`src/rtl/fpgapu_sample_stream.sv`:
```
// fpgapu_sample_stream
//   Audio output stage between the APU and a host/DAC sink. Decimates the
//   per-clock APU sample, converts it from IN_WIDTH to OUT_WIDTH, buffers it
//   in a first-word-fall-through FIFO with a valid/ready handshake, and owns
//   the channel-mixer mask, which only changes on APU frame boundaries.
//
// Ports
//   i_clk            system clock
//   i_reset          synchronous reset, active-high
//   i_sample         APU mixed sample (IN_WIDTH, unsigned)
//   i_frame_pulse    APU frame strobe, one clock wide
//   i_mixer_req      requested mixer mask (CHANNELS)
//   o_mixer          applied mixer mask, to the APU
//   o_valid          FIFO head valid
//   i_ready          sink accepts the head this cycle
//   o_data           FIFO head sample (OUT_WIDTH)
//   o_level          current FIFO occupancy
//   o_overflow       sticky flag: a sample was dropped
//   i_clear_overflow clears o_overflow
module fpgapu_sample_stream #(
  parameter int IN_WIDTH   = 9,
  parameter int OUT_WIDTH  = 8,
  parameter int CHANNELS   = 4,
  parameter int DECIM      = 1,
  parameter int FIFO_DEPTH = 16,
  parameter int MODE       = 0
) (
  input  logic                          i_clk,
  input  logic                          i_reset,
  input  logic [IN_WIDTH-1:0]           i_sample,
  input  logic                          i_frame_pulse,
  input  logic [CHANNELS-1:0]           i_mixer_req,
  output logic [CHANNELS-1:0]           o_mixer,
  output logic                          o_valid,
  input  logic                          i_ready,
  output logic [OUT_WIDTH-1:0]          o_data,
  output logic [$clog2(FIFO_DEPTH):0]   o_level,
  output logic                          o_overflow,
  input  logic                          i_clear_overflow
);

  localparam int AW = $clog2(FIFO_DEPTH);
  localparam int LW = AW + 1;
  localparam int CW = (DECIM > 1) ? $clog2(DECIM) : 1;
  localparam logic [CW-1:0] CNT_LAST   = CW'(DECIM - 1);
  localparam logic [LW-1:0] LEVEL_FULL = LW'(FIFO_DEPTH);
  localparam logic [LW-1:0] LEVEL_ONE  = LW'(1);
  localparam logic [AW-1:0] PTR_ONE    = AW'(1);
  localparam logic [CW-1:0] CNT_ONE    = CW'(1);

  // Width conversion selected at elaboration time by MODE.
  function automatic logic [OUT_WIDTH-1:0] convert_sample(input logic [IN_WIDTH-1:0] s);
    logic [IN_WIDTH-1:0]  shifted;
    logic [IN_WIDTH-1:0]  upper;
    logic [OUT_WIDTH-1:0] r;
    shifted = s >> (IN_WIDTH - OUT_WIDTH);
    upper   = s >> OUT_WIDTH;
    case (MODE)
      32'sd0:  r = s[OUT_WIDTH-1:0];
      32'sd1:  r = (upper != {IN_WIDTH{1'b0}}) ? {OUT_WIDTH{1'b1}} : s[OUT_WIDTH-1:0];
      32'sd2:  r = shifted[OUT_WIDTH-1:0];
      default: r = s[OUT_WIDTH-1:0];
    endcase
    return r;
  endfunction

  logic [CW-1:0]        cnt_r;
  logic [AW-1:0]        wr_ptr_r;
  logic [AW-1:0]        rd_ptr_r;
  logic [LW-1:0]        level_r;
  logic [OUT_WIDTH-1:0] head_r;
  logic                 valid_r;
  logic                 overflow_r;
  logic [CHANNELS-1:0]  mixer_r;
  logic [OUT_WIDTH-1:0] mem_r [FIFO_DEPTH];

  logic                 tick_s;
  logic                 pop_s;
  logic                 full_s;
  logic                 push_s;
  logic                 drop_s;
  logic [OUT_WIDTH-1:0] conv_s;
  logic [LW-1:0]        level_next_s;
  logic [LW-1:0]        remain_s;
  logic [AW-1:0]        rd_next_s;
  logic [OUT_WIDTH-1:0] head_next_s;

  assign tick_s = (cnt_r == CNT_LAST);
  assign pop_s  = valid_r & i_ready;
  assign full_s = (level_r == LEVEL_FULL);
  // A full FIFO still accepts the sample when the head leaves in the same cycle.
  assign push_s = tick_s & (~full_s | pop_s);
  assign drop_s = tick_s & full_s & ~pop_s;
  assign conv_s = convert_sample(i_sample);

  // Next occupancy, read pointer and registered head value.
  always_comb begin
    level_next_s = level_r;
    remain_s     = level_r;
    rd_next_s    = rd_ptr_r;
    head_next_s  = head_r;
    case ({push_s, pop_s})
      2'b10:   level_next_s = level_r + LEVEL_ONE;
      2'b01:   level_next_s = level_r - LEVEL_ONE;
      default: level_next_s = level_r;
    endcase
    if (pop_s) begin
      remain_s  = level_r - LEVEL_ONE;
      rd_next_s = rd_ptr_r + PTR_ONE;
    end else begin
      remain_s  = level_r;
      rd_next_s = rd_ptr_r;
    end
    // The head register is loaded straight from the converter when the
    // incoming sample becomes the head, otherwise from the stored entry.
    if (remain_s == {LW{1'b0}}) begin
      if (push_s) begin
        head_next_s = conv_s;
      end else begin
        head_next_s = head_r;
      end
    end else begin
      head_next_s = mem_r[rd_next_s];
    end
  end

  // Sample storage; entries need no reset since level gates their use.
  always_ff @(posedge i_clk) begin
    if (push_s) begin
      mem_r[wr_ptr_r] <= conv_s;
    end
  end

  // Decimation counter, FIFO control, overflow flag and mixer mask.
  always_ff @(posedge i_clk) begin
    if (i_reset) begin
      cnt_r      <= {CW{1'b0}};
      wr_ptr_r   <= {AW{1'b0}};
      rd_ptr_r   <= {AW{1'b0}};
      level_r    <= {LW{1'b0}};
      head_r     <= {OUT_WIDTH{1'b0}};
      valid_r    <= 1'b0;
      overflow_r <= 1'b0;
      mixer_r    <= {CHANNELS{1'b1}};
    end else begin
      if (tick_s) begin
        cnt_r <= {CW{1'b0}};
      end else begin
        cnt_r <= cnt_r + CNT_ONE;
      end
      if (push_s) begin
        wr_ptr_r <= wr_ptr_r + PTR_ONE;
      end
      rd_ptr_r <= rd_next_s;
      level_r  <= level_next_s;
      head_r   <= head_next_s;
      valid_r  <= (level_next_s != {LW{1'b0}});
      // A drop wins over a simultaneous clear.
      if (drop_s) begin
        overflow_r <= 1'b1;
      end else if (i_clear_overflow) begin
        overflow_r <= 1'b0;
      end
      if (i_frame_pulse) begin
        mixer_r <= i_mixer_req;
      end
    end
  end

  assign o_mixer    = mixer_r;
  assign o_valid    = valid_r;
  assign o_data     = head_r;
  assign o_level    = level_r;
  assign o_overflow = overflow_r;

endmodule

```
`config.mk`:
```
export PLATFORM = asap7
export DESIGN_NAME = fpgapu_sample_stream
export DESIGN_NICKNAME = d
export VERILOG_FILES = /design/src/rtl/fpgapu_sample_stream.sv
export SDC_FILE = /design/constraint.sdc
export NUM_CORES = 1
export LEC_CHECK = 0
export BUFFER_PORTS_ARGS = -buffer_cell BUFx2_ASAP7_75t_R
export CAP_MARGIN = 30
export CORE_MARGIN = 2.5
export CORE_UTILIZATION = 57
export CORNER = WC
export CTS_BUF_LIST = BUFx8_ASAP7_75t_R
export DETAILED_ROUTE_END_ITERATION = 7
export GPL_ROUTABILITY_DRIVEN = 0
export GPL_TIMING_DRIVEN = 0
export HOLD_SLACK_MARGIN = 12.0
export PLACE_DENSITY = 0.8
export SLEW_MARGIN = 10
export SYNTH_ARGS = -nofsm -noshare
export SYNTH_HDL_FRONTEND = slang
export SYNTH_SLANG_ARGS = --single-unit
```
`constraint.sdc`:
```
# times in ps, capacitances in fF
create_clock -name i_clk -period 460 [get_ports i_clk]
set_clock_uncertainty 15 [all_clocks]
set_input_delay 46 -clock i_clk [delete_from_list [all_inputs] [get_ports i_clk]]
set_output_delay 46 -clock i_clk [all_outputs]
set_load 0.5 [all_outputs]
```
==> flow_metrics.tcl, run 1 <==
set metrics [dict create \
    clkLatencyLatePin_ps 93 \
    cts_made_buffers 17 \
    period_needed_ps 507.0 \
    dp_slack_ps -87.77 \
    yosysWarnings 1 \
    worst_slew_pin_slew_ps 165.0 \
    num-nets-final 1038 \
    die_y_um 19.43 \
    setup_viol 137 \
    io_buffers 25 \
    wl_m3_mm 1.440 \
    wl_m2_um 990 \
    p_switching_mw 0.3295 \
    dp_hpwl_mm 1.879 \
    cp-end-kind "flop" \
    grt_max_degree 17 \
    viasPerCell 7.644 \
    stdcell_count 1136 \
    grtUsageTotal_pct 8.451 \
    path_class "flop to flop" \
    powerDensity_nw_per_um2 7552 \
    dr.pass1.iters 4 \
    syn_area_um2 118.7 \
    cp.arrival_ps 563 \
    fp-row-count 52 \
    dieArea_um2 377.4 \
    ys_ff_latch 156 \
    slew_headroom_pct 48.44 \
    area_growth_pct 19.72 \
    synth_cell_types 37 \
    setup_slack_ps -47.05 \
    clkSinkCount 156 \
    clockBufferDepth 2 \
    fin_util_pct 70.45 \
    pwr-share-clk_pct 22.9 \
    maxSlewViolCount 0 \
    hp-class "input pin to flop" \
    grt_pass1_wl_mm 4.107 \
    ios 37 \
    postRouteAntennaNets 0 \
    yosysSeqAreaShare_pct 38.33 \
    layout-drive-gt1-share_pct 51.16 \
    path_clk_slew_ps 29 \
    initial_utilization_pct 58.84 \
    synth_top_flop_cell "DFFHQNx1" \
    final_hold_viol_count 0 \
    grt_overflow 0 \
    fmax_mhz 1972 \
    dp_cells 1037 \
    drtIter0Drc 216 \
    core_um2 201.7 \
    synth.net_count 926 \
    peakVddDrop_uv 2977 \
    rsz0062_at_grt "true" \
    htree_levels 4 \
    netSwitchingFraction_pct 30.71 \
    p_int_mw 0.7416 \
    avgSynthCellArea_um2 0.1307 \
    drc 0 \
    diodes 0 \
    maxCapViolations 0 \
    postSynth.asyncResetShare_pct 0 \
    cts_root_buf "BUFx8" \
    outcome "finished, violations left" \
    critPathLaunchType "flop" \
    grt_pass1_vias 7621 \
    power_frac_seq_pct 42.1 \
    m4_wirelength_um 236 \
    required_ps 516 \
    tns_ps -3553 \
    fp.dieW_um 19.43 \
    pwr-share-comb_pct 35.1 \
    crit_path_max_fanout 8 \
    tritoncts "done" \
    vias 8684 \
    synthCells 908 \
    violations "negative setup slack" \
    fin_crit_sh_pct 110.2 \
    avgRoutedWirePerCell_um 2.398 \
    wl_mm 2.724 \
    p_leak_nw 1844 \
]
-- layout by cell type, fill, tap and decap left out, types with 31 or more instances in the layout --
cell,Yosys,routed
AND2x2,45,45
AND3x1,31,31
AO21x1,52,52
BUFx2,42,85
BUFx6f,9,44
DFFHQNx1,156,156
INVx1,43,42
NAND2x1,158,113
NAND2x2,1,46
OA21x2,145,145
-- cells in the mapped netlist, types with 11 or more instances --
library cell	n	share of area, %
OR4x1	11	0.95
BUFx2	42	2.6
OA22x2	25	3.1
OA211x2	18	1.8
AND2x2	45	3.3
OR2x2	15	1.1
NAND2x1	158	12
NOR2x1	14	1.0
DFFHQNx1	156	38
BUFx3	27	2.0
OR3x1	24	1.8
AOI211x1	14	2.1
INVx1	43	1.6
AND3x1	31	2.3
OA21x2	145	12
AO21x1	52	3.8
AOI21x1	16	1.6
-- per-stage QoR --
step | cell area (µm²) | hold slack, ps | total power, mW
after floorplan | 123.3 | 75.74 | 0.7554
after global placement | 128.2 | 80.64 | 0.8096
after detailed placement | 128.2 | 80.36 | 0.8109
after CTS | 138.9 | 18.26 | 1.062
after global routing | 142.1 | 17.03 | 1.101
final | 142.1 | 20.81 | 1.073
-- routing by layer --
layer / GRT usage, % / up-vias / part of all wire (%)
M7: 0 / - / 0
M6: 0 / 0 / 0
M5: 1.732 / 0 / 2.1
M4: 2.146 / 59 / 8.7
M3: 18.00 / 538 / 53
M2: 18.80 / 4761 / 36
M1: - / 3326 / -
-- logic make-up after synthesis --
family                 synth area share, %
AO/OA/AOI/OAI                        28.42
AND/OR/NAND/NOR                      23.21
flip-flops                           38.33
other                              0.03686
XOR/XNOR                             1.487
buffers and inverters                8.515
-- power groups by stage --
stage | clock [mW] | combinational (mW) | sequential [mW]
floorplan | 0 | 0.301 | 0.454
global placement | 0 | 0.349 | 0.460
detailed placement | 0 | 0.350 | 0.461
CTS | 0.245 | 0.366 | 0.451
global route | 0.256 | 0.391 | 0.455
finish | 0.245 | 0.376 | 0.452
-- flip-flops by register name, summed over array words and instances, names as in the netlist --
name	count
o_mixer	4
o_data	8
o_overflow	1
o_valid	1
rd_ptr_r	4
mem_r	128
o_level	5
cnt_r	1
wr_ptr_r	4
-- timing repair --
action                     in CTS  in global routing
hold buffers                   14                  0
setup endpoints to repair     139                141
hold endpoints to repair       56                  0
gates cloned                    7                  2
pin swaps                      11                  9
resized for setup              34                 38
setup buffers                  33                 20
-- worst max-delay path, stage by stage (launching register included) --
cell and delay (ps):
DFFHQNx1 89, AND4x2 39, OA211x2 62, OR2x2 46, OR3x1 62, OR3x1 54
BUFx6f 37, BUFx12f 32, NAND2x2 13, OA21x2 34
-- final timing paths --
| path | startpoint | end | slack [ps] | cells past startpoint |
|---|---|---|---|---|
| max | o_level[0] | mem_r[11][5] | -47 | 9 |
| min | i_sample[6] | mem_r[4][6] | 21 | 3 |
| max reg2reg | o_level[0] | mem_r[11][5] | -47 | 9 |
| min reg2reg | mem_r[13][1] | mem_r[13][1] | 81 | 2 |
-- area by class of cell --
| class | count | area [µm²] |
|---|---|---|
| Sequential cell | 156 | 45.49 |
| Buffer | 78 | 10.72 |
| Clock inverter | 12 | 1.312 |
| Timing Repair Buffer | 100 | 9.637 |
| Clock buffer | 19 | 3.324 |
| Tap cell | 104 | 3.033 |
| Tie cell | 1 | 0.04374 |
| Fill cell | 986 | 59.60 |
| Inverter | 45 | 2.027 |
| Multi-Input combinational cell | 621 | 66.48 |
Note: power is estimated with default switching activity, not from simulation.
==> run 2, diff against run 1 <==
- MAX_ROUTING_LAYER: not set -> M5
==> run 2 against run 1 <==
  * The flow still finishes with violations (negative setup slack)
  * Clock-buffer cell count unchanged
  * Wire length increased by 0.22%
  * First-iteration DRC count increased by 13%
  * Combinational power about the same
  * Non-clock buffer count increased by 3
  * Sequential share of layout area decreased by 0.078 points
  * Via count decreased by 1.0%
  * Worst setup slack got worse by 0.60 ps
  * Largest power group unchanged
==> flow_metrics.tcl, run 2 (synthesized netlist as in run 1, its figures left out) <==
set metrics [dict create \
    crit_path_max_fanout 8 \
    crit_path_top_delay_cell "DFFHQNx1" \
    fillers 988 \
    drtIter0Drc 244 \
    worst_slew_pin_slew_ps 165.0 \
    clkLatencyLatePin_ps 94 \
    diodes 0 \
    endpoint "mem_r[11][5]" \
    fin_util_pct 70.62 \
    regMostFlops "mem_r" \
    crit_chain "AND4x2 -> OA211x2 -> OR2x2 -> OR3x1 -> OR3x1 -> BUFx6f -> BUFx12f -> NAND2x2 -> OA21x2" \
    dieArea_um2 377.4 \
    crit_start "o_level[0]" \
    hp-class "input pin to flop" \
    io_buffers 25 \
    final_common_cell "DFFHQNx1" \
    grtUsageTotal_pct 11.00 \
    grt_pass1_wl_mm 4.105 \
    initial_utilization_pct 58.84 \
    critPathLaunchType "flop" \
    layout-drive-gt1-share_pct 51.30 \
    fp.dieW_um 19.43 \
    p_leak_nw 1855 \
    avgRoutedWirePerCell_um 2.397 \
    outcome "finished, violations left" \
    grt_max_degree 17 \
    ff2ff_path_depth 9 \
    core_um2 201.7 \
    timing.hold.ws_ps 20.66 \
    peakVddDrop_uv 2989 \
    period_needed_ps 507.6 \
    tritoncts "done" \
    htree_levels 4 \
    viasPerCell 7.546 \
    grt_pass1_vias 7639 \
    fp-row-count 52 \
    maxSlewViolCount 0 \
    cts_root_buf "BUFx8" \
    ios 37 \
    largest_reg_flops 128 \
    postRouteAntennaNets 0 \
    cts_made_buffers 17 \
    drc 0 \
    powerDensity_nw_per_um2 7542 \
    vias 8595 \
    wl_mm 2.730 \
    dp_hpwl_mm 1.879 \
    dp_slack_ps -87.86 \
    fin_crit_sh_pct 110.4 \
    max_stage_delay_ps 89 \
    final_hold_viol_count 0 \
    crit_buf_inv 2 \
    clkSinkCount 156 \
    area_growth_pct 20.01 \
    die_y_um 19.43 \
    path_delay_family "simple AND/OR/NAND/NOR gates" \
    fmax_mhz 1970 \
    multiInputGateArea_um2 66.48 \
    maxCapViolations 0 \
    reg2reg_from "o_level[0]" \
    cp-end-kind "flop" \
    reg2reg_setup_slack_ps -48 \
    slew_headroom_pct 48.45 \
    path_clk_slew_ps 28 \
    most-common-layout-cells "DFFHQNx1 (156), OA21x2 (145), NAND2x1 (113), BUFx2 (85), AO21x1 (52)" \
    grt_overflow 0 \
    clockBufferDepth 2 \
    num-nets-final 1041 \
    rsz0062_at_grt "true" \
    setup_slack_ps -47.65 \
    reg2reg_to "mem_r[11][5]" \
    violations "negative setup slack" \
    cp.arrival_ps 564 \
    cp_num_cells 9 \
    setup_viol 140 \
    tns_ps -3763 \
    path_class "flop to flop" \
    crit_top_cell "OR3x1" \
    seq_area_um2 45.49 \
    required_ps 516 \
    dr.pass1.iters 4 \
]
## run 2: cell count changes in the layout (fill, tap and decap cells not counted), sizes merged
| cell | change |
|---|---|
| BUF | +3 |
## run 2: tightest hold or removal path, delay by kind of cell
kind / cells / cell delay [ps]
compound gates: 1 / 41
buf+inv: 2 / 65
## run 2: per-layer routing
layer | up-vias | GRT usage (%) | wire length [µm]
M2 | 4688 | 18.76 | 1002
M3 | 515 | 18.06 | 1440
M1 | 3331 | - | -
M6 | 0 | - | 0
M7 | - | - | 0
M5 | 0 | 1.659 | 52
M4 | 61 | 2.176 | 235
## run 2: where the power goes
part	internal [mW]	switching, mW	total (mW)
Combinational	0.218	0.158	0.377
Clock	0.120	0.125	0.245
Sequential	0.404	0.0472	0.452
Total	0.742	0.330	1.07
## run 2: what timing repair did
action | in CTS | in global routing
hold endpoints to repair | 56 | 0
pin swaps | 11 | 10
cloned | 7 | 2
setup endpoints to repair | 139 | 141
resized for setup | 34 | 40
setup buffers | 33 | 23
hold buffers | 14 | 0
## run 2: area by class of cell
| cell class | count | area share, % |
|---|---|---|
| clock inverters | 12 | 0.9214 |
| well taps | 104 | 2.129 |
| tie cells | 1 | 0.03071 |
| flip-flops and latches | 156 | 31.94 |
| clock buffers | 19 | 2.334 |
| multi-input cells | 621 | 46.68 |
| inverters | 45 | 1.423 |
| repair buffers | 103 | 7.013 |
| plain buffers | 78 | 7.525 |
## run 2: through the flow
stage / power (mW) / cell area, µm² / std cells
finish: 1.074 / 142.4 / 1139
global route: 1.102 / 142.4 / 1139
CTS: 1.062 / 138.9 / 1118
detailed placement: 0.8109 / 128.2 / 1037
global placement: 0.8096 / 128.2 / 1037
floorplan: 0.7554 / 123.3 / 908
## run 2: worst min-delay path by stage
| stage | depth (start not counted) | endpoint | startpoint | slack (ps) |
|---|---|---|---|---|
| CTS | 3 | mem_r[5][3] | i_sample[3] | 18 |
| global placement | 2 | mem_r[13][0] | mem_r[13][0] | 81 |
| finish | 3 | mem_r[5][7] | i_sample[7] | 21 |
| detailed placement | 2 | mem_r[13][1] | mem_r[13][1] | 80 |
| global route | 3 | mem_r[6][6] | i_sample[6] | 17 |
| floorplan | 3 | o_overflow | i_clear_overflow | 76 |
==> run 3, diff against run 2 <==
- ABC_AREA: not set -> 1
- PLACE_DENSITY: 0.8 -> 0.79
==> run 3 against run 2 <==
  * The run still ends with negative setup slack unresolved
  * Wire length up 10%
  * Non-clock buffer count grew 47
  * Critical path depth is 2 higher
  * Combinational power increased by 25%
  * Worst setup slack improved by 20 ps
  * Register-to-register slack improved by 20 ps
  * Final cell count rose by 11%
  * Clock power about the same
==> flow_metrics.tcl, run 3 <==
set metrics [dict create \
    netSwitchingFraction_pct 36.13 \
    synth_area_leaders "DFFHQNx1 (38%), AOI21x1 (9.3%), NOR2x1 (9.1%)" \
    fp-row-count 53 \
    grt_pass1_wl_mm 4.467 \
    period_needed_ps 487.9 \
    final_hold_viol_count 0 \
    setup_viol 98 \
    grt_pass1_vias 8040 \
    maxCapViolations 0 \
    io_buffers 33 \
    fin_crit_sh_pct 106.1 \
    p_switching_mw 0.4142 \
    avgRoutedWirePerCell_um 2.388 \
    syn_area_um2 121.2 \
    tritoncts "done" \
    slew_headroom_pct 36.12 \
    reg2reg_to "mem_r[10][6]" \
    yosysWarnings 1 \
    area_growth_pct 25.75 \
    most-common-layout-cells "DFFHQNx1 (156), INVx1 (104), NOR2x1 (104), BUFx2 (104), AOI21x1 (97)" \
    crit_start "o_valid" \
    path_clk_slew_ps 27 \
    die_y_um 19.58 \
    violations "negative setup slack" \
    avgSynthCellArea_um2 0.1256 \
    dp_hpwl_mm 1.998 \
    total_power_mw 1.146 \
    cts_made_buffers 17 \
    dr.pass1.iters 4 \
    cp-end-kind "flop" \
    htree_levels 4 \
    viasPerCell 7.158 \
    multiInputGateArea_um2 68.02 \
    reg2reg_setup_slack_ps -28 \
    powerDensity_nw_per_um2 7523 \
    drtIter0Drc 199 \
    ys_ff_latch 156 \
    final_common_cell "DFFHQNx1" \
    p_leak_nw 2177 \
    fmax_mhz 2050 \
    synthCells 965 \
    required_ps 518 \
    crit_path_max_fanout 8 \
    maxSlewViolCount 0 \
    layout-drive-gt1-share_pct 36.82 \
    endpoint "mem_r[10][6]" \
    grt_overflow 0 \
    setup_slack_ps -27.86 \
    largest_reg_flops 128 \
    diodes 0 \
    postSynth.asyncResetShare_pct 0 \
    ios 37 \
    worst_slew_pin_slew_ps 204.4 \
    outcome "finished, violations left" \
    cts_root_buf "BUFx8" \
    p_int_mw 0.7301 \
    synth.net_count 983 \
    seq_area_um2 45.49 \
    grtUsageTotal_pct 12.04 \
    wl_mm 3.016 \
    vias 9041 \
    yosysSeqAreaShare_pct 37.54 \
    synth_cell_types 33 \
    regMostFlops "mem_r" \
    pwr-share-clk_pct 21.5 \
    fillers 989 \
    reg2reg_from "o_valid" \
    power_frac_seq_pct 37.5 \
    synth.top_cell.area_share_pct 37.54 \
    hp-class "input pin to flop" \
    pwr-share-comb_pct 41.0 \
    critPathLaunchType "flop" \
    peakVddDrop_uv 2991 \
    ys_top_cells_by_count "DFFHQNx1 (156), NOR2x1 (126), NAND2x1 (124)" \
    yosysMostFrequentCell "DFFHQNx1" \
    cp.arrival_ps 546 \
    dp_slack_ps -85.41 \
    path_class "flop to flop" \
    fp.dieW_um 19.58 \
    drc 0 \
    clkLatencyLatePin_ps 92 \
    synth_top_flop_cell "DFFHQNx1" \
    core_um2 207.9 \
    rsz0062_at_grt "true" \
    ff2ff_path_depth 11 \
    dieArea_um2 383.4 \
    initial_utilization_pct 58.30 \
    synth_top_area_cell "DFFHQNx1" \
    postRouteAntennaNets 0 \
    num-nets-final 1162 \
    hp-start "i_sample[4]" \
    clockBufferDepth 2 \
    clkSinkCount 156 \
    grt_max_degree 17 \
]
run 3: changes by cell type after synthesis, moves of 17 or more:
cell / delta
NAND2x1: -34
AOI21x1: +81
INVx1: +62
OR3x1: -17
OA211x2: -18
OA21x2: -80
AO21x1: +18
AND2x2: -38
AND3x1: -22
OA22x2: -25
NOR2x1: +112
OAI21x1: +54
run 3: how the worst min path moves through the flow:
| stage | end | slack, ps | depth (start not counted) |
|---|---|---|---|
| 2_1_floorplan | o_mixer[3] | 42 | 2 |
| 3_3_place_gp | o_mixer[1] | 62 | 1 |
| 3_5_place_dp | o_mixer[3] | 63 | 1 |
| 4_1_cts | o_mixer[3] | 21 | 4 |
| 5_1_grt | mem_r[11][4] | 20 | 3 |
| 6_report | mem_r[10][4] | 24 | 3 |
run 3: cell families (layout without fill, tap and decap cells):
kind of cell | after synthesis | in the layout | synth area share (%)
AO/OA/AOI/OAI | 325 | 325 | 29.51
XOR/XNOR | 9 | 9 | 1.191
AND/OR/NAND/NOR | 296 | 296 | 22.41
flip-flops | 156 | 156 | 37.54
other | 1 | 1 | 0.03609
buffers and inverters | 178 | 370 | 9.312
run 3: critical path, stage by stage (launching register included):
cell and delay (ps):
DFFHQNx1 84, BUFx6f 37, NOR2x2 20, NOR2x1 24, AOI21x1 41, BUFx3 44
NAND2x2 23, OR3x1 61, BUFx6f 39, BUFx12f 31, NAND2x2 13, OA21x2 33
run 3: timing repair:
item	in CTS	in global routing
pin swaps	19	21
endpoints found under the setup margin	143	137
cloned	16	5
setup buffers	69	15
gates resized for setup	71	66
hold buffers	23	0
endpoints found under the hold margin	18	0
run 3: per-stage QoR:
| stage | hold WS [ps] | instance area (µm²) | TNS (ps) | utilization (%) | std cells |
|---|---|---|---|---|---|
| floorplan | 42.31 | 125.7 | -788.6 | - | 965 |
| global placement | 61.69 | 131.1 | -5670 | 63.09 | 1104 |
| detailed placement | 62.79 | 131.1 | -6479 | 63.09 | 1104 |
| CTS | 20.95 | 148.0 | -1338 | 71.19 | 1243 |
| global route | 20.42 | 152.4 | -2866 | 73.31 | 1263 |
| finish | 23.73 | 152.4 | -1471 | 73.31 | 1263 |
run 3: area by class of cell:
class | count | area share (%)
multi-input cells | 630 | 44.63
flip-flops and latches | 156 | 29.85
repair buffers | 159 | 10.35
plain buffers | 69 | 6.736
inverters | 109 | 3.272
clock buffers | 19 | 2.181
well taps | 106 | 2.028
clock inverters | 13 | 0.8706
repair inverters | 1 | 0.04784
tie cells | 1 | 0.02870
run 3: power by group through the flow:
stage	Sequential (mW)	Clock, mW	Combinational, mW
after global placement	0.442	0	0.394
final	0.430	0.247	0.470
after CTS	0.430	0.245	0.440
after global routing	0.433	0.256	0.488
after floorplan	0.440	0	0.336
after detailed placement	0.442	0	0.396
run 3: routing by layer:
metal / wire (µm) / GRT usage, %
M7: 0 / -
M5: 35 / 1.312
M4: 349 / 3.273
M6: 0 / -
M3: 1519 / 19.09
M2: 1111 / 20.99
